`src/rtl/hazard_control_unit.sv`:
```
// Hazard controller for the 5-stage RISC-V pipeline: load-use stall, branch flush,
// M/W forwarding, data-memory wait freeze with watchdog, and saturating event counters.
module hazard_control_unit #(
    parameter int unsigned TIMEOUT_CYCLES = 255,
    parameter int unsigned CNT_W          = 16
) (
    input  logic             clk,
    input  logic             reset_n,
    input  logic [4:0]       Rs1D,
    input  logic [4:0]       Rs2D,
    input  logic [4:0]       Rs1E,
    input  logic [4:0]       Rs2E,
    input  logic [4:0]       RdE,
    input  logic             RegWriteE,
    input  logic [1:0]       ResultSrcE,
    input  logic             MemWriteE,
    input  logic             PCSrcE,
    input  logic             DMemReadyM,
    output logic             StallF,
    output logic             StallD,
    output logic             StallE,
    output logic             StallM,
    output logic             FlushD,
    output logic             FlushE,
    output logic [1:0]       ForwardAE,
    output logic [1:0]       ForwardBE,
    output logic             MemTimeout,
    output logic [CNT_W-1:0] LoadStallCount,
    output logic [CNT_W-1:0] FlushCount
);

    localparam logic [15:0]      TIMEOUT_L = 16'(TIMEOUT_CYCLES);
    localparam logic [15:0]      WAIT_MAX  = 16'hFFFF;
    localparam logic [CNT_W-1:0] CNT_MAX   = {CNT_W{1'b1}};
    localparam logic [CNT_W-1:0] CNT_ONE   = {{(CNT_W-1){1'b0}}, 1'b1};

    logic [4:0]       rd_m_r;
    logic             reg_write_m_r;
    logic             mem_acc_m_r;
    logic [4:0]       rd_w_r;
    logic             reg_write_w_r;
    logic [15:0]      wait_cnt_r;
    logic [15:0]      wait_cnt_nxt_s;
    logic             mem_timeout_r;
    logic [CNT_W-1:0] load_stall_cnt_r;
    logic [CNT_W-1:0] flush_cnt_r;
    logic             mem_wait_s;
    logic             lw_stall_s;
    logic             load_e_s;

    // M has priority over W; x0 is never forwarded.
    function automatic logic [1:0] fwd_sel(
        input logic [4:0] rs,
        input logic [4:0] rd_m,
        input logic       rw_m,
        input logic [4:0] rd_w,
        input logic       rw_w
    );
        logic [1:0] sel;
        if (rw_m && (rd_m != 5'd0) && (rd_m == rs)) begin
            sel = 2'b10;
        end else if (rw_w && (rd_w != 5'd0) && (rd_w == rs)) begin
            sel = 2'b01;
        end else begin
            sel = 2'b00;
        end
        return sel;
    endfunction

    assign load_e_s   = (ResultSrcE == 2'b01);
    assign mem_wait_s = mem_acc_m_r & ~DMemReadyM;
    assign lw_stall_s = load_e_s & (RdE != 5'd0) & ((Rs1D == RdE) | (Rs2D == RdE));

    assign StallE     = mem_wait_s;
    assign StallM     = mem_wait_s;
    assign StallF     = mem_wait_s | lw_stall_s;
    assign StallD     = mem_wait_s | lw_stall_s;
    assign FlushD     = ~mem_wait_s & PCSrcE;
    assign FlushE     = ~mem_wait_s & (lw_stall_s | PCSrcE);

    assign MemTimeout     = mem_timeout_r;
    assign LoadStallCount = load_stall_cnt_r;
    assign FlushCount     = flush_cnt_r;

    // Forwarding selects for both E-stage operands
    always_comb begin
        ForwardAE = fwd_sel(Rs1E, rd_m_r, reg_write_m_r, rd_w_r, reg_write_w_r);
        ForwardBE = fwd_sel(Rs2E, rd_m_r, reg_write_m_r, rd_w_r, reg_write_w_r);
    end

    // Next watchdog count: saturating run length of consecutive wait cycles
    always_comb begin
        wait_cnt_nxt_s = wait_cnt_r;
        if (!mem_wait_s) begin
            wait_cnt_nxt_s = 16'd0;
        end else if (wait_cnt_r != WAIT_MAX) begin
            wait_cnt_nxt_s = wait_cnt_r + 16'd1;
        end else begin
            wait_cnt_nxt_s = wait_cnt_r;
        end
    end

    // Shadow M/W pipeline; a wait holds M and pushes a bubble into W
    always_ff @(posedge clk or negedge reset_n) begin
        if (!reset_n) begin
            rd_m_r        <= 5'd0;
            reg_write_m_r <= 1'b0;
            mem_acc_m_r   <= 1'b0;
            rd_w_r        <= 5'd0;
            reg_write_w_r <= 1'b0;
        end else if (!mem_wait_s) begin
            rd_m_r        <= RdE;
            reg_write_m_r <= RegWriteE;
            mem_acc_m_r   <= load_e_s | MemWriteE;
            rd_w_r        <= rd_m_r;
            reg_write_w_r <= reg_write_m_r;
        end else begin
            reg_write_w_r <= 1'b0;
        end
    end

    // Watchdog counter and sticky timeout flag
    always_ff @(posedge clk or negedge reset_n) begin
        if (!reset_n) begin
            wait_cnt_r    <= 16'd0;
            mem_timeout_r <= 1'b0;
        end else begin
            wait_cnt_r <= wait_cnt_nxt_s;
            if (mem_wait_s && (wait_cnt_nxt_s >= TIMEOUT_L)) begin
                mem_timeout_r <= 1'b1;
            end else begin
                mem_timeout_r <= mem_timeout_r;
            end
        end
    end

    // Saturating event counters; events during a wait are re-evaluated once it drops
    always_ff @(posedge clk or negedge reset_n) begin
        if (!reset_n) begin
            load_stall_cnt_r <= {CNT_W{1'b0}};
            flush_cnt_r      <= {CNT_W{1'b0}};
        end else begin
            if (lw_stall_s && !mem_wait_s && (load_stall_cnt_r != CNT_MAX)) begin
                load_stall_cnt_r <= load_stall_cnt_r + CNT_ONE;
            end else begin
                load_stall_cnt_r <= load_stall_cnt_r;
            end
            if (PCSrcE && !mem_wait_s && (flush_cnt_r != CNT_MAX)) begin
                flush_cnt_r <= flush_cnt_r + CNT_ONE;
            end else begin
                flush_cnt_r <= flush_cnt_r;
            end
        end
    end

endmodule
```
`config.mk`:
```
export PLATFORM = asap7
export DESIGN_NAME = hazard_control_unit
export DESIGN_NICKNAME = d
export VERILOG_FILES = /design/src/rtl/hazard_control_unit.sv
export SDC_FILE = /design/constraint.sdc
export NUM_CORES = 1
export LEC_CHECK = 0
export BUFFER_PORTS_ARGS = -buffer_cell BUFx2_ASAP7_75t_R
export CAP_MARGIN = 30
export CORE_MARGIN = 0.5
export CORE_UTILIZATION = 55
export CORNER = TC
export DETAILED_ROUTE_END_ITERATION = 6
export PLACE_DENSITY = 0.92
export REMOVE_ABC_BUFFERS = 1
export SYNTH_ARGS = -nofsm -noshare
export SYNTH_HDL_FRONTEND = slang
export SYNTH_SLANG_ARGS = --single-unit
```
`constraint.sdc`:
```
# times in ps, capacitances in fF
create_clock -name clk -period 630 [get_ports clk]
set_input_delay 63 -clock clk [delete_from_list [all_inputs] [get_ports clk]]
set_output_delay 63 -clock clk [all_outputs]
set_load 2 [all_outputs]
```
`asap7_excerpts/config.mk`:
```
# Excerpt of asap7/config.mk
# The design's config.mk overrides what is set with ?=.
export DONT_USE_CELLS          = *x1p*_ASAP7* *xp*_ASAP7*
export DONT_USE_CELLS          += SDF* ICG*
export PLACE_DENSITY ?= 0.60
export MIN_ROUTING_LAYER       ?= M2
export MIN_CLK_ROUTING_LAYER   ?= M4
export MAX_ROUTING_LAYER       ?= M7
```
`asap7_excerpts/tech.lef`:
```
# Excerpt of asap7/lef/asap7_tech_1x_201209.lef
LAYER M1
  TYPE ROUTING ;
  DIRECTION VERTICAL ;
  PITCH 0.036 ;
  WIDTH 0.018 ;
END M1
LAYER M2
  TYPE ROUTING ;
  DIRECTION HORIZONTAL ;
  WIDTH 0.018 ;
  PITCH 0.045 0.036 ;
END M2
LAYER M3
  TYPE ROUTING ;
  DIRECTION VERTICAL ;
  PITCH 0.036 ;
  WIDTH 0.018 ;
END M3
LAYER M4
  TYPE ROUTING ;
  DIRECTION HORIZONTAL ;
  PITCH 0.048 ;
  WIDTH 0.024 ;
END M4
LAYER M5
  TYPE ROUTING ;
  DIRECTION VERTICAL ;
  PITCH 0.048 ;
  WIDTH 0.024 ;
END M5
LAYER M6
  TYPE ROUTING ;
  DIRECTION HORIZONTAL ;
  PITCH 0.064 ;
  WIDTH 0.032 ;
END M6
LAYER M7
  TYPE ROUTING ;
  DIRECTION VERTICAL ;
  PITCH 0.064 ;
  WIDTH 0.032 ;
  TYPE ROUTING ;
  DIRECTION VERTICAL ;
END M7
# Excerpt of asap7/lef/asap7sc7p5t_28_R_1x_220121a.lef
SITE asap7sc7p5t
  CLASS CORE ;
  SIZE 0.054 BY 0.270 ;
END asap7sc7p5t
```
`asap7_excerpts/setRC.tcl`:
```
# Excerpt of asap7/setRC.tcl
# kohm/um and fF/um, for estimates until the routed wires are extracted.
set_layer_rc -layer M2 -resistance 4.62311E-02 -capacitance 1.84542E-01
set_layer_rc -layer M3 -resistance 3.63251E-02 -capacitance 1.53955E-01
set_layer_rc -layer M4 -resistance 2.03083E-02 -capacitance 1.89434E-01
set_layer_rc -layer M5 -resistance 1.93005E-02 -capacitance 1.71593E-01
set_layer_rc -layer M6 -resistance 1.18619E-02 -capacitance 1.76146E-01
set_layer_rc -layer M7 -resistance 1.25311E-02 -capacitance 1.47030E-01
set_wire_rc -signal -resistance 3.23151E-02 -capacitance 1.73323E-01
set_wire_rc -clock -resistance 5.13971E-02 -capacitance 1.44549E-01
```
`asap7_excerpts/cells.lib`:
```
/* Parts of the Liberty data used for synthesis and timing (excerpt, values as in the source).
   Cells: for some kinds of gate, the type with the most instances after synthesis (run 1). Some
   cells of the worst setup path after synthesis (run 1) are included. Some of that path's arcs have
   their delay table, with only the index points near the path's slews and loads. Further tables are
   examples, with their first few index points only. Units and nominal conditions, the same in each
   file, are given once. Everything else is left out. */
/* asap7/lib/NLDM/asap7sc7p5t_INVBUF_RVT_TT_nldm_220122.lib.gz */
library (asap7sc7p5t_INVBUF_RVT_TT_nldm_211120) {
  delay_model : table_lookup;
  capacitive_load_unit (1,ff);
  leakage_power_unit : "1pW";
  time_unit : "1ps";
  voltage_unit : "1V";
  input_threshold_pct_fall : 50;
  input_threshold_pct_rise : 50;
  nom_temperature : 25;
  nom_voltage : 0.7;
  output_threshold_pct_fall : 50;
  output_threshold_pct_rise : 50;
  slew_lower_threshold_pct_fall : 10;
  slew_lower_threshold_pct_rise : 10;
  slew_upper_threshold_pct_fall : 90;
  slew_upper_threshold_pct_rise : 90;
  operating_conditions (PVT_0P7V_25C) {
    process : 1;
    temperature : 25;
    voltage : 0.7;
  }
  lu_table_template (delay_template_7x7_x1) {
    variable_1 : input_net_transition;
    variable_2 : total_output_net_capacitance;
  }
  cell (BUFx6f_ASAP7_75t_R) {
    area : 0.1458;
    pin (Y) {
      direction : output;
      function : "A";
      max_capacitance : 184.32;
      timing () {
        related_pin : "A";
        timing_sense : positive_unate;
        timing_type : combinational;
        cell_fall (delay_template_7x7_x1) {
          index_1 ("10, 20");
          index_2 ("2.88, 5.76, 11.52");
          values ( \
            "17.6858, 19.9362, 23.7036", \
            "21.2604, 23.4789, 27.2467" \
          );
        }
      }
    }
    pin (A) {
      direction : input;
      capacitance : 1.20287;
    }
  }
  cell (INVx1_ASAP7_75t_R) {
    area : 0.04374;
    leakage_power () {
      value : 51.1588;
    }
    pin (Y) {
      direction : output;
      function : "!A";
      max_capacitance : 46.08;
    }
    pin (A) {
      direction : input;
      capacitance : 0.619928;
    }
  }
}
/* asap7/lib/NLDM/asap7sc7p5t_OA_RVT_TT_nldm_211120.lib.gz */
library (asap7sc7p5t_OA_RVT_TT_nldm_211120) {
  lu_table_template (delay_template_7x7_x1) {
    variable_1 : input_net_transition;
    variable_2 : total_output_net_capacitance;
  }
  cell (OA211x2_ASAP7_75t_R) {
    area : 0.11664;
    pin (Y) {
      direction : output;
      function : "(A1 * B * C) + (A2 * B * C)";
      max_capacitance : 92.16;
      timing () {
        related_pin : "A2";
        timing_sense : positive_unate;
        timing_type : combinational;
        cell_fall (delay_template_7x7_x1) {
          index_1 ("5, 10");
          index_2 ("1.44, 2.88, 5.76");
          values ( \
            "31.5578, 35.5282, 41.8861", \
            "32.887, 36.8456, 43.1907" \
          );
        }
      }
    }
    pin (A1) {
      direction : input;
      capacitance : 0.488092;
    }
    pin (A2) {
      direction : input;
      capacitance : 0.516908;
    }
    pin (B) {
      direction : input;
      capacitance : 0.393812;
    }
    pin (C) {
      direction : input;
      capacitance : 0.404454;
    }
  }
}
/* asap7/lib/NLDM/asap7sc7p5t_SEQ_RVT_TT_nldm_220123.lib */
library (asap7sc7p5t_SEQ_RVT_TT_nldm_220123) {
  lu_table_template (delay_template_7x7) {
    variable_1 : input_net_transition;
    variable_2 : total_output_net_capacitance;
  }
  power_lut_template (passive_power_template_7x1) {
    variable_1 : input_transition_time;
  }
  cell (DFFASRHQNx1_ASAP7_75t_R) {
    area : 0.37908;
    leakage_power () {
      value : 288.555;
    }
    pin (QN) {
      direction : output;
      function : "IQN";
      max_capacitance : 46.08;
      timing () {
        related_pin : "CLK";
        timing_sense : non_unate;
        timing_type : rising_edge;
        cell_fall (delay_template_7x7) {
          index_1 ("5, 10, 20");
          index_2 ("2.88, 5.76, 11.52");
          values ( \
            "67.2161, 80.6453, 102.26", \
            "68.9454, 82.3745, 103.994", \
            "72.3062, 85.7377, 107.359" \
          );
        }
      }
    }
    pin (CLK) {
      direction : input;
      capacitance : 0.462899;
      internal_power () {
        when : "(!D * !RESETN * !SETN * !QN)";
        rise_power (passive_power_template_7x1) {
          index_1 ("5, 10");
          values ( \
            "0.267014, 0.264108" \
          );
        }
      }
    }
    pin (D) {
      direction : input;
      capacitance : 0.561679;
    }
    pin (RESETN) {
      direction : input;
      capacitance : 0.73979;
    }
    pin (SETN) {
      direction : input;
      capacitance : 1.07945;
    }
    ff (IQN,IQNN) {
      clear : "!SETN";
      clocked_on : "CLK";
      next_state : "!D";
      preset : "!RESETN";
    }
  }
}
/* asap7/lib/NLDM/asap7sc7p5t_SIMPLE_RVT_TT_nldm_211120.lib.gz */
library (asap7sc7p5t_SIMPLE_RVT_TT_nldm_211120) {
  lu_table_template (delay_template_7x7_x1) {
    variable_1 : input_net_transition;
    variable_2 : total_output_net_capacitance;
  }
  cell (OR2x2_ASAP7_75t_R) {
    area : 0.08748;
    pin (Y) {
      direction : output;
      function : "(A) + (B)";
      max_capacitance : 92.16;
      timing () {
        related_pin : "B";
        timing_sense : positive_unate;
        timing_type : combinational;
        cell_fall (delay_template_7x7_x1) {
          index_1 ("10, 20");
          index_2 ("1.44, 2.88, 5.76");
          values ( \
            "24.0987, 27.5225, 33.2169", \
            "27.3217, 30.7461, 36.4453" \
          );
        }
      }
    }
    pin (A) {
      direction : input;
      capacitance : 0.506717;
    }
    pin (B) {
      direction : input;
      capacitance : 0.520764;
    }
  }
  cell (OR3x1_ASAP7_75t_R) {
    area : 0.08748;
    leakage_power () {
      value : 98.7865;
    }
    pin (Y) {
      direction : output;
      function : "(A) + (B) + (C)";
      max_capacitance : 46.08;
    }
    pin (A) {
      direction : input;
      capacitance : 0.591509;
    }
    pin (B) {
      direction : input;
      capacitance : 0.553062;
    }
    pin (C) {
      direction : input;
      capacitance : 0.553348;
    }
  }
  cell (OR5x1_ASAP7_75t_R) {
    area : 0.11664;
    pin (Y) {
      direction : output;
      function : "(A) + (B) + (C) + (D) + (E)";
      max_capacitance : 46.08;
      timing () {
        related_pin : "D";
        timing_sense : positive_unate;
        timing_type : combinational;
        cell_fall (delay_template_7x7_x1) {
          index_1 ("10, 20");
          index_2 ("0.72, 1.44, 2.88");
          values ( \
            "45.8259, 50.3696, 57.6235", \
            "47.8468, 52.3726, 59.6515" \
          );
        }
      }
      timing () {
        related_pin : "E";
        timing_sense : positive_unate;
        timing_type : combinational;
        cell_fall (delay_template_7x7_x1) {
          index_1 ("20, 40, 80");
          index_2 ("0.72, 1.44");
          values ( \
            "48.4148, 52.9409", \
            "51.6454, 56.1852", \
            "56.4926, 61.1164" \
          );
        }
      }
    }
    pin (A) {
      direction : input;
      capacitance : 0.516661;
    }
    pin (B) {
      direction : input;
      capacitance : 0.469667;
    }
    pin (C) {
      direction : input;
      capacitance : 0.468006;
    }
    pin (D) {
      direction : input;
      capacitance : 0.468636;
    }
    pin (E) {
      direction : input;
      capacitance : 0.505944;
    }
  }
  cell (XNOR2x2_ASAP7_75t_R) {
    area : 0.16038;
    leakage_power () {
      value : 236.537;
    }
    pin (Y) {
      direction : output;
      function : "(A * B) + (!A * !B)";
      max_capacitance : 92.16;
    }
    pin (A) {
      direction : input;
      capacitance : 0.972655;
    }
    pin (B) {
      direction : input;
      capacitance : 0.940348;
    }
  }
}
```
==> Use of the excerpt's cells after synthesis (run 1) <==
{ "synth_cell_usage": {"columns": ["cell_type", "count", "area_um2"], "rows": [
  ["DFFASRHQNx1", 62, 23.503],
  ["INVx1", 42, 1.837],
  ["XNOR2x2", 40, 6.415],
  ["OR3x1", 21, 1.837],
  ["OR2x2", 13, 1.137],
  ["OR5x1", 10, 1.166],
  ["OA211x2", 6, 0.700],
  ["BUFx6f", 2, 0.292],
  ["types not in the excerpt (20)", 138, 14.536],
  ["all cells", 334, 51.424]
]} }

==> Cell delays on the worst setup path before layout (run 1) <==
Ideal clock, no wire load.
{ "synth_path_start": {"path_kind": "flip-flop to flip-flop", "launch_clk_at_ps": 0.0} }
{ "synth_path_arcs": {"columns": ["cell_type", "arc", "edge_in_out", "input_transition_ps", "fanout", "output_load_fF", "cell_delay_ps"], "rows": [
  ["DFFASRHQNx1", "CLK -> QN", "rise -> fall", 0.0, 6, 4.02, 70.8],
  ["OR5x1", "E -> Y", "fall -> fall", 45.4, 1, 0.63, 51.7],
  ["BUFx3", "A -> Y", "fall -> fall", 15.6, 8, 5.73, 26.3],
  ["OR3x1", "B -> Y", "fall -> fall", 17.5, 1, 1.20, 32.8],
  ["BUFx6f", "A -> Y", "fall -> fall", 15.4, 8, 6.55, 22.3],
  ["OR2x2", "B -> Y", "fall -> fall", 12.2, 2, 1.06, 23.9],
  ["OA211x2", "A2 -> Y", "fall -> fall", 9.9, 1, 1.20, 32.2],
  ["BUFx6f", "A -> Y", "fall -> fall", 14.8, 2, 1.03, 18.0],
  ["OR5x1", "C -> Y", "fall -> fall", 5.9, 1, 0.47, 41.7],
  ["OR5x1", "D -> Y", "fall -> fall", 14.3, 1, 0.56, 45.7]
]} }
{ "synth_capture": {"arrival_time_ps": 365.4, "t_required_ps": 621.8, "path_slack_ps": 256.4} }

==> results of run 1 <==
-- worst paths after layout --
path                                       startpoint                              to  cells past startpoint
max                           mem_acc_m_r$_DFFE_PN0N_                          StallD                      5
min reg2reg                FlushCount[15]$_DFFE_PN0P_      FlushCount[14]$_DFFE_PN0P_                      1
max in group asynchronous                     reset_n  LoadStallCount[11]$_DFFE_PN0P_                      1
max reg2reg                   wait_cnt_r[0]$_DFF_PN0_          MemTimeout$_DFFE_PN0P_                      6
min in group asynchronous                     reset_n       FlushCount[6]$_DFFE_PN0P_                      1
min                                         MemWriteE         mem_acc_m_r$_DFFE_PN0N_                      2
-- routing by layer --
metal | part of all wire [%] | GRT usage (%) | routed length [µm] | vias up
M5 | 3.4 | 3.18 | 30 | 0
M1 | - | - | - | 1319
M4 | 10 | 3.25 | 90 | 49
M6 | 0 | 0 | 0 | 0
M7 | 0 | 0 | 0 | -
M2 | 35 | 22.3 | 310 | 1963
M3 | 51 | 20.5 | 456 | 229
-- area by class of cell --
class                           instances  area (µm²)  share of cell area (%)
Sequential cell                        62        23.5                    37.8
Inverter                               42        1.84                    2.96
Clock buffer                           14        1.46                    2.35
Timing Repair Buffer                   76        5.55                    8.94
Clock inverter                          2       0.146                   0.235
Tie cell                               62        2.71                    4.37
Multi-Input combinational cell        215        24.9                    40.0
Tap cell                               70        2.04                    3.29
-- critical path, cell delays in order (launching register included) --
cell and delay (ps):
DFFASRHQNx1_ASAP7_75t_R 62, OR2x2_ASAP7_75t_R 62, INVx1_ASAP7_75t_R 63, BUFx3_ASAP7_75t_R 48, AO21x1_ASAP7_75t_R 31, BUFx2_ASAP7_75t_R 24
-- flip-flops by register name, indices dropped and copies added, names as in the netlist --
| name | flops |
|---|---|
| FlushCount | 16 |
| LoadStallCount | 16 |
| MemTimeout | 1 |
| mem_acc_m_r | 1 |
| rd_m_r | 5 |
| rd_w_r | 5 |
| reg_write_m_r | 1 |
| reg_write_w_r | 1 |
| wait_cnt_r | 16 |
-- cell usage in the layout (no fill, tap or decap), types with 4 or more instances in the layout --
master                   synthesis  layout
TIEHIx1_ASAP7_75t_R              1      62
OA21x2_ASAP7_75t_R              12      12
OR4x1_ASAP7_75t_R               11      11
OR2x2_ASAP7_75t_R               13      13
NOR2x1_ASAP7_75t_R              14      14
INVx1_ASAP7_75t_R               42      42
DFFASRHQNx1_ASAP7_75t_R         62      62
XOR2x2_ASAP7_75t_R              14      14
OR5x1_ASAP7_75t_R               10      10
OAI21x1_ASAP7_75t_R             14      14
BUFx2_ASAP7_75t_R               11      85
AND2x2_ASAP7_75t_R              17      17
AOI21x1_ASAP7_75t_R              9       9
AO21x1_ASAP7_75t_R              12      12
AND4x1_ASAP7_75t_R               4       4
OR3x1_ASAP7_75t_R               21      21
OA211x2_ASAP7_75t_R              6       6
XNOR2x2_ASAP7_75t_R             40      40
AND3x1_ASAP7_75t_R               4       4
NAND2x1_ASAP7_75t_R              4       4
-- power groups by stage --
stage | combinational (mW) | clock (mW) | sequential (mW)
floorplan | 0.0540 | 0 | 0.118
global placement | 0.0740 | 0 | 0.120
detailed placement | 0.0755 | 0 | 0.120
CTS | 0.0755 | 0.0813 | 0.118
global route | 0.0788 | 0.0850 | 0.119
finish | 0.0753 | 0.0809 | 0.118
-- per-stage QoR --
| stage | utilization, % | area (µm²) |
|---|---|---|
| floorplan | - | 52.9 |
| global placement | 66.6 | 60.5 |
| detailed placement | 66.6 | 60.5 |
| CTS | 68.4 | 62.1 |
| global route | 68.4 | 62.1 |
| finish | 68.4 | 62.1 |
-- logic make-up (layout without fill, tap and decap cells) --
family | after synthesis | in the layout | share of synthesized area (%)
AO/OA/AOI/OAI | 56 | 56 | 11.9
other | 1 | 62 | 0.0851
buffers and inverters | 56 | 134 | 5.87
flip-flops | 62 | 62 | 45.7
AND/OR/NAND/NOR | 105 | 105 | 19.6
XOR/XNOR | 54 | 54 | 16.8
==> summary.txt, run 1 <==
====================================================================================
Number of top-level pins                                                          76
Leak Pwr                                                                     45.1 nW
Count of instances resized after the clock tree is built                           0
Worst Setup Start Kind                                                      register
Post-detailed-route count of antenna-violating nets                                0
Area of the core                                                            90.8 µm²
Die outline height                                                           10.7 µm
Via count of the first global-routing pass                                     3,418
Worst path required time                                                      567 ps
Buffers inserted during post-CTS setup optimization                                0
Post-route DRC                                                                     0
Sink Count                                                                        62
Combinational share of power                                                   27.5%
TritonCTS Buffers                                                                  9
Die width                                                                    10.7 µm
Arrival time worst endpoint                                                   358 ps
Leading cell types by count after synthesis                             DFFASRHQNx1_ASAP7_75t_R (62), INVx1_ASAP7_75t_R (42), XNOR2x2_ASAP7_75t_R (40), OR3x1_ASAP7_75t_R (21), AND2x2_ASAP7_75t_R (17)
Number of warning messages in the yosys log                                        1
Input/output buffers                                                              75
Setup_tns                                                                       0 ps
RSZ-0062 raised after global routing                                           false
Top cells by area in the synthesized netlist                            DFFASRHQNx1_ASAP7_75t_R (46%), XNOR2x2_ASAP7_75t_R (12%), XOR2x2_ASAP7_75t_R (4.4%), INVx1_ASAP7_75t_R (3.6%), OR3x1_ASAP7_75t_R (3.6%)
Largest net degree at the start of global routing                                 63
Area of the die                                                              114 µm²
Category of the most critical setup path                                  reg -> out
CTS tree                                                                       built
Count of different cell masters after synthesis                                   28
Number of cells in the design after placement                                    527
Number of buffers inserted for hold repair after clock tree synthesis              0
Nets                                                                             501
H-tree levels                                                                      3
Maximum resistive drop on vdd                                                1490 µV
Number of failing hold endpoints at the final stage                                0
Vias post-DR                                                                   3,560
Detailed router's first-iteration violation count                                 66
Class of the worst hold path                                               in -> reg
Switching power as a share of total power                                      33.6%
Total chip power                                                            0.274 mW
Wirelength per Cell                                                          1.63 µm
Kind of end point of the critical path                                    output pin
Slew at the pin closest to its max-slew limit                                 279 ps
Sw power                                                                   0.0919 mW
Smallest setup slack after layout                                             209 ps
Detail-routed via count per cell                                                6.56
Post-route clock skew                                                        5.98 ps
Max Slew Vio Count                                                                 0
# rows                                                                            35
Pre-CTS worst setup slack                                                     238 ps
Max-cap violations                                                                 0
Synthesized instance count                                                       334
Area share of the largest cell type after synthesis                            45.7%
Clock root buffer master                                                BUFx2_ASAP7_75t_R
Global-route wire length before repair                                       1.46 mm
Remaining max-slew budget at the tightest pin                                  12.8%
Maximum fanout along the worst path                                               23
Starting Density                                                               56.6%
Part of the power in registers                                                 43.0%
Layout cell share with drive strength beyond 1                                 41.0%
Synth-to-layout area growth                                                    20.8%
Worst-skew pair later-pin latency                                              62 ps
Pre-antenna DRT Iters                                                              2
Final Setup Violations                                                             0
Fillers                                                                          490
#FFs+latches synth                                                                62
Result of the run                                                          completed
Wirelength, routed                                                            887 µm
Count leader, synth                                                     DFFASRHQNx1_ASAP7_75t_R
Number of antenna cells inserted                                                   0
Gr usage total                                                                 10.0%
Areal power density over the cells                                       4410 nW/µm²
Highest Clock Rate                                                          2370 MHz
Cell type contributing the most total cell area after synthesis         DFFASRHQNx1_ASAP7_75t_R
Synthesized area per cell                                                  0.154 µm²
Half-perimeter wire length after detailed placement                           680 µm
Tmin final                                                                    421 ps
Tcrit/Tclk final                                                               66.9%
Gp weighted congestion                                                         0.548
FF-to-FF setup slack                                                          232 ps
Number of standard cells in the final layout excluding fillers                   543
Post-synth ARST share                                                           100%
Clk slew on worst S/H paths                                                    31 ps
Clk network pwr share                                                          29.5%
Max Buffers Root-to-Sink                                                           2
Total congestion overflow                                                          0
Part of the Yosys area used for sequential elements                            45.7%
Internal Pwr Total                                                          0.182 mW
Dominant register cell in the synthesized netlist                       DFFASRHQNx1_ASAP7_75t_R
Post-synth design cell area                                                 51.4 µm²
Smallest hold slack                                                          18.4 ps
====================================================================================
(Power assumes the default switching activity.)
==> inputs of run 2 (changes only) <==
--- a/config.mk
+++ b/config.mk
@@ -8,10 +8,10 @@
 export BUFFER_PORTS_ARGS = -buffer_cell BUFx2_ASAP7_75t_R
 export CAP_MARGIN = 30
 export CORE_MARGIN = 0.5
-export CORE_UTILIZATION = 55
+export CORE_UTILIZATION = 51
 export CORNER = TC
 export DETAILED_ROUTE_END_ITERATION = 6
-export PLACE_DENSITY = 0.92
+export PLACE_DENSITY = 0.9
 export REMOVE_ABC_BUFFERS = 1
 export SYNTH_ARGS = -nofsm -noshare
 export SYNTH_HDL_FRONTEND = slang
==> constraint.sdc (replaced) <==
# times in ps, capacitances in fF
create_clock -name clk -period 366 [get_ports clk]
set_input_delay 36.6 -clock clk [delete_from_list [all_inputs] [get_ports clk]]
set_output_delay 36.6 -clock clk [all_outputs]
set_load 2 [all_outputs]
==> summary.txt, run 2 (synthesis gave the netlist of run 1 again) <==
====================================================================================
Global-route wire length before repair                                       1.53 mm
TritonCTS Buffers                                                                  9
Cell area after layout                                                      63.7 µm²
Placement-stage cell area                                                   61.7 µm²
Final Setup Violations                                                             0
Half-perimeter wire length after detailed placement                           697 µm
Fillers                                                                          504
Clk network pwr share                                                          27.4%
Worst-skew pair later-pin latency                                              62 ps
Arrival time worst endpoint                                                   312 ps
Post-route DRC                                                                     0
Worst Setup Start Kind                                                      register
Pre-antenna DRT Iters                                                              3
Input/output buffers                                                              75
Part of the power in registers                                                 42.9%
Switching power as a share of total power                                      32.9%
Via count of the first global-routing pass                                     3,561
Die outline height                                                           11.0 µm
Starting Density                                                               51.5%
Vias post-DR                                                                   3,570
Sw power                                                                    0.153 mW
Area of the die                                                              122 µm²
Slew at the pin closest to its max-slew limit                                 152 ps
M2 Routed Length                                                              312 µm
Internal Pwr Total                                                          0.312 mW
RR Endpoint                                                             LoadStallCount[13]$_DFFE_PN0P_
Smallest setup slack after layout                                            17.3 ps
Commonest cells after routing, fill and taps aside                      BUFx2_ASAP7_75t_R (95), DFFASRHQNx1_ASAP7_75t_R (62), TIEHIx1_ASAP7_75t_R (62)
Count of instances resized after the clock tree is built                           0
Detail-routed via count per cell                                                6.31
Maximum resistive drop on vdd                                                3000 µV
Leak Pwr                                                                     47.5 nW
Sink Count                                                                        62
Category of the most critical setup path                                  reg -> out
Maximum fanout along the worst path                                               17
Slowest stage delay, CP                                                        59 ps
Largest net degree at the start of global routing                                 34
M4 WL post-DR                                                                  97 µm
Class of the worst hold path                                             in -> async
Tmin final                                                                    349 ps
Die width                                                                    11.0 µm
Max Buffers Root-to-Sink                                                           2
Origin of the critical flop-to-flop path                                LoadStallCount[2]$_DFFE_PN0P_
Areal power density over the cells                                       7290 nW/µm²
Detailed router's first-iteration violation count                                 49
H-tree levels                                                                      3
Pre-CTS worst setup slack                                                    24.9 ps
Tcrit/Tclk final                                                               95.3%
Total chip power                                                            0.464 mW
Area of the core                                                            99.8 µm²
Setup crit start                                                        mem_acc_m_r$_DFFE_PN0N_
Buffering stage count on the worst path with inverters included                    3
Clk slew on worst S/H paths                                                    29 ps
FF+latch area                                                               23.5 µm²
Critical path endpoint                                                        StallD
Wirelength per Cell                                                          1.59 µm
Max-cap violations                                                                 0
Crit path cell chain                                                    OR2x2 -> INVx1 -> BUFx3 -> AO21x1 -> BUFx2
Combinational share of power                                                   29.7%
Gate family responsible for the most delay along the worst path         buffers and inverters
Number of buffers inserted for hold repair after clock tree synthesis              8
Logic depth of the worst path, buffers included                                    5
CTS tree                                                                       built
Slowest cell on the critical path                                       DFFASRHQNx1_ASAP7_75t_R
RSZ-0062 raised after global routing                                           false
Area used by multi-input combinational logic                                24.9 µm²
Gr usage total                                                                 9.58%
Number of antenna cells inserted                                                   0
Wirelength, routed                                                            901 µm
Kind of end point of the critical path                                    output pin
Smallest hold slack                                                          6.77 ps
Utilization after layout                                                       63.8%
Worst path required time                                                      329 ps
Most common cell after layout, fill and taps aside                      BUFx2_ASAP7_75t_R
Total M3 wirelength after detailed routing                                    458 µm
Gp weighted congestion                                                         0.544
Remaining max-slew budget at the tightest pin                                  52.5%
FF-to-FF setup slack                                                           18 ps
Buffers inserted during post-CTS setup optimization                                0
Top sig layer                                                                     M5
Result of the run                                                          completed
Post-route clock skew                                                        5.43 ps
# rows                                                                            37
Nets                                                                             521
Clock root buffer master                                                BUFx2_ASAP7_75t_R
Layout cell share with drive strength beyond 1                                 43.3%
Max Slew Vio Count                                                                 0
Total congestion overflow                                                          0
Synth-to-layout area growth                                                    23.8%
R2R depth                                                                          7
Highest Clock Rate                                                          2870 MHz
Number of top-level pins                                                          76
Number of failing hold endpoints at the final stage                                0
Post-detailed-route count of antenna-violating nets                                0
====================================================================================
## run 2: changes by cell type in the layout (fill, tap and decap cells not counted), sizes merged
| cell | previous run | this run |
|---|---|---|
| INV | 44 | 42 |
| BUF | 90 | 111 |
## run 2: power by group through the flow
stage | registers [mW] | logic (mW) | clock network [mW]
after floorplan | 0.203 | 0.0930 | 0
after global placement | 0.203 | 0.135 | 0
after detailed placement | 0.204 | 0.136 | 0
after CTS | 0.199 | 0.138 | 0.129
after global routing | 0.201 | 0.145 | 0.135
final | 0.199 | 0.138 | 0.127
## run 2: metal layers
metal	vias to the layer above	GRT usage, %
M1	1358	-
M4	52	3.42
M6	0	0
M2	1908	20.9
M7	-	0
M3	252	19.8
M5	0	2.96
## run 2: worst min path at each step
stage	depth (start not counted)	start	to	slack [ps]
detailed placement	1	LoadStallCount[15]$_DFFE_PN0P_	LoadStallCount[15]$_DFFE_PN0P_	61
finish	2	reset_n	FlushCount[5]$_DFFE_PN0P_	7
global route	3	MemWriteE	mem_acc_m_r$_DFFE_PN0N_	3
CTS	3	RegWriteE	reg_write_m_r$_DFFE_PN0N_	7
floorplan	0	reset_n	FlushCount[0]$_DFFE_PN0P_	15
global placement	1	LoadStallCount[15]$_DFFE_PN0P_	LoadStallCount[15]$_DFFE_PN0P_	60
## run 2: per-stage QoR
step / setup TNS (ps) / std cells
detailed placement: 0 / 543
finish: 0 / 566
global route: 0 / 566
CTS: 0 / 566
floorplan: -19.8 / 381
global placement: 0 / 543
## run 2: area by class of cell
| cell class | instances | share of cell area [%] |
|---|---|---|
| Tie cell | 62 | 4.26 |
| Clock buffer | 15 | 2.24 |
| Timing Repair Buffer | 96 | 11.3 |
| Sequential cell | 62 | 36.9 |
| Multi-Input combinational cell | 215 | 39.0 |
| Tap cell | 74 | 3.39 |
| Inverter | 42 | 2.88 |
## run 2: worst reg2reg max path, stage delays in order, from the launching register on
cell and delay [ps]:
DFFASRHQNx1_ASAP7_75t_R 69, OR4x1_ASAP7_75t_R 55, OR4x1_ASAP7_75t_R 46, OR5x1_ASAP7_75t_R 51, NAND2x1_ASAP7_75t_R 31, BUFx3_ASAP7_75t_R 32
OR3x1_ASAP7_75t_R 22, XNOR2x2_ASAP7_75t_R 25
==> inputs of run 3 (changes only) <==
--- a/config.mk
+++ b/config.mk
@@ -7,8 +7,10 @@
 export LEC_CHECK = 0
 export BUFFER_PORTS_ARGS = -buffer_cell BUFx2_ASAP7_75t_R
 export CAP_MARGIN = 30
+export CELL_PAD_IN_SITES_DETAIL_PLACEMENT = 0
+export CELL_PAD_IN_SITES_GLOBAL_PLACEMENT = 1
 export CORE_MARGIN = 0.5
-export CORE_UTILIZATION = 51
+export CORE_UTILIZATION = 41
 export CORNER = TC
 export DETAILED_ROUTE_END_ITERATION = 6
 export PLACE_DENSITY = 0.9
==> summary.txt, run 3 (synthesis gave the netlist of run 1 again) <==
====================================================================================
Critical path endpoint                                                  LoadStallCount[10]$_DFFE_PN0P_
Detailed router's first-iteration violation count                                 80
Slew at the pin closest to its max-slew limit                                 162 ps
Worst Setup Start Kind                                                      register
Tcrit/Tclk final                                                               93.9%
Leak Pwr                                                                     48.1 nW
Wirelength, routed                                                            869 µm
Most common cell after layout, fill and taps aside                      BUFx2_ASAP7_75t_R
Clock root buffer master                                                BUFx4_ASAP7_75t_R
Layout cell share with drive strength beyond 1                                 42.9%
# rows                                                                            41
Origin of the critical flop-to-flop path                                LoadStallCount[2]$_DFFE_PN0P_
Nets                                                                             517
Final Setup Violations                                                             0
Gr usage total                                                                 7.67%
Maximum fanout along the worst path                                                8
Setup crit start                                                        LoadStallCount[2]$_DFFE_PN0P_
Post-route clock skew                                                        4.15 ps
Number of top-level pins                                                          76
Maximum resistive drop on vdd                                                3000 µV
Clk network pwr share                                                          33.6%
Synth-to-layout area growth                                                    25.0%
CTS tree                                                                       built
Clk slew on worst S/H paths                                                    21 ps
Class of the worst hold path                                             in -> async
Die outline height                                                           12.2 µm
Max Slew Vio Count                                                                 0
Max Buffers Root-to-Sink                                                           2
Pre-antenna DRT Iters                                                              4
Crit path cell chain                                                    OR4x1 -> OR4x1 -> OR5x1 -> NAND2x1 -> BUFx3 -> OR5x1 -> XNOR2x2
Buffers inserted during post-CTS setup optimization                                0
Remaining max-slew budget at the tightest pin                                  49.3%
Number of antenna cells inserted                                                   0
Largest net degree at the start of global routing                                 38
Wirelength per Cell                                                          1.52 µm
Slowest cell on the critical path                                       DFFASRHQNx1_ASAP7_75t_R
Input/output buffers                                                              75
Worst-skew pair later-pin latency                                              62 ps
Worst path required time                                                      411 ps
FF-to-FF setup slack                                                           22 ps
Detail-routed via count per cell                                                6.12
Gp weighted congestion                                                         0.572
Half-perimeter wire length after detailed placement                           680 µm
Number of buffers inserted for hold repair after clock tree synthesis              2
Vias post-DR                                                                   3,493
Area of the die                                                              149 µm²
Switching power as a share of total power                                      30.8%
Slowest stage delay, CP                                                        67 ps
Via count of the first global-routing pass                                     3,468
R2R depth                                                                          7
Sw power                                                                    0.156 mW
Total chip power                                                            0.507 mW
Pre-CTS worst setup slack                                                    25.7 ps
Global-route wire length before repair                                       1.49 mm
Number of failing hold endpoints at the final stage                                0
Category of the most critical setup path                                  reg -> reg
Max-cap violations                                                                 0
Area of the core                                                             123 µm²
Post-detailed-route count of antenna-violating nets                                0
Highest Clock Rate                                                          2910 MHz
Combinational share of power                                                   27.1%
Post-route DRC                                                                     0
Commonest cells after routing, fill and taps aside                      BUFx2_ASAP7_75t_R (81), DFFASRHQNx1_ASAP7_75t_R (62), TIEHIx1_ASAP7_75t_R (62)
Smallest setup slack after layout                                            22.4 ps
Result of the run                                                          completed
Part of the power in registers                                                 39.3%
Tmin final                                                                    344 ps
Internal Pwr Total                                                          0.350 mW
Areal power density over the cells                                       7890 nW/µm²
Kind of end point of the critical path                                      register
Die width                                                                    12.2 µm
H-tree levels                                                                      3
TritonCTS Buffers                                                                  9
Sink Count                                                                        62
Count of instances resized after the clock tree is built                           0
Arrival time worst endpoint                                                   388 ps
RSZ-0062 raised after global routing                                           false
Starting Density                                                               41.8%
Total congestion overflow                                                          0
RR Endpoint                                                             LoadStallCount[10]$_DFFE_PN0P_
Smallest hold slack                                                         0.865 ps
====================================================================================
-- run 3: cell types whose count changed in the layout (fill, tap and decap cells not counted) --
cell                change
BUFx2_ASAP7_75t_R      -14
BUFx4_ASAP7_75t_R       +9
BUFx10_ASAP7_75t_R      +2
BUFx3_ASAP7_75t_R       -2
BUFx6f_ASAP7_75t_R      +1
INVx3_ASAP7_75t_R       +1
-- run 3: power by group through the flow --
stage	logic, mW	clock network (mW)	registers, mW
floorplan	0.0930	0	0.203
global placement	0.136	0	0.203
detailed placement	0.137	0	0.204
CTS	0.138	0.173	0.200
global route	0.145	0.180	0.201
finish	0.137	0.170	0.199
-- run 3: worst max-delay path: cells and delay by family, from the launching register on --
family                 cells  cell delay [ps]
AND/OR/NAND/NOR            5              208
flip-flops                 1               67
XOR/XNOR                   1               23
buffers and inverters      1               28
-- run 3: area by class of cell --
type / instances / area, µm²
repair buffers: 92 / 6.94
flip-flops and latches: 62 / 23.5
well taps: 82 / 2.39
multi-input cells: 215 / 24.9
inverters: 42 / 1.84
clock buffers: 15 / 1.95
clock inverters: 1 / 0.0729
tie cells: 62 / 2.71
fillers: 637 / 58.9
-- run 3: how the worst min path moves through the flow --
stage	cells after the start	end	from
after floorplan	0	FlushCount[0]$_DFFE_PN0P_	reset_n
after global placement	1	LoadStallCount[15]$_DFFE_PN0P_	LoadStallCount[15]$_DFFE_PN0P_
after detailed placement	1	LoadStallCount[15]$_DFFE_PN0P_	LoadStallCount[15]$_DFFE_PN0P_
after CTS	2	rd_m_r[2]$_DFFE_PN0N_	RdE[2]
after global routing	2	rd_m_r[1]$_DFFE_PN0N_	RdE[1]
final	1	FlushCount[6]$_DFFE_PN0P_	reset_n
-- run 3: layer usage --
| metal | vias up | routed length [µm] | GRT usage, % |
|---|---|---|---|
| M7 | - | 0 | 0 |
| M6 | 0 | 0 | 0 |
| M5 | 0 | 36 | 3.34 |
| M4 | 51 | 71 | 2.52 |
| M3 | 178 | 423 | 14.8 |
| M2 | 1913 | 338 | 17.3 |
| M1 | 1351 | - | - |
-- run 3: metrics by stage --
stage | std cells | cell area, µm² | utilization [%] | TNS (ps)
final | 571 | 64.3 | 52.2 | 0
after global routing | 571 | 64.3 | 52.2 | 0
after CTS | 568 | 64.0 | 52.0 | 0
after detailed placement | 550 | 61.9 | 50.2 | 0
after global placement | 550 | 61.9 | 50.2 | 0
after floorplan | 381 | 52.9 | - | -19.8
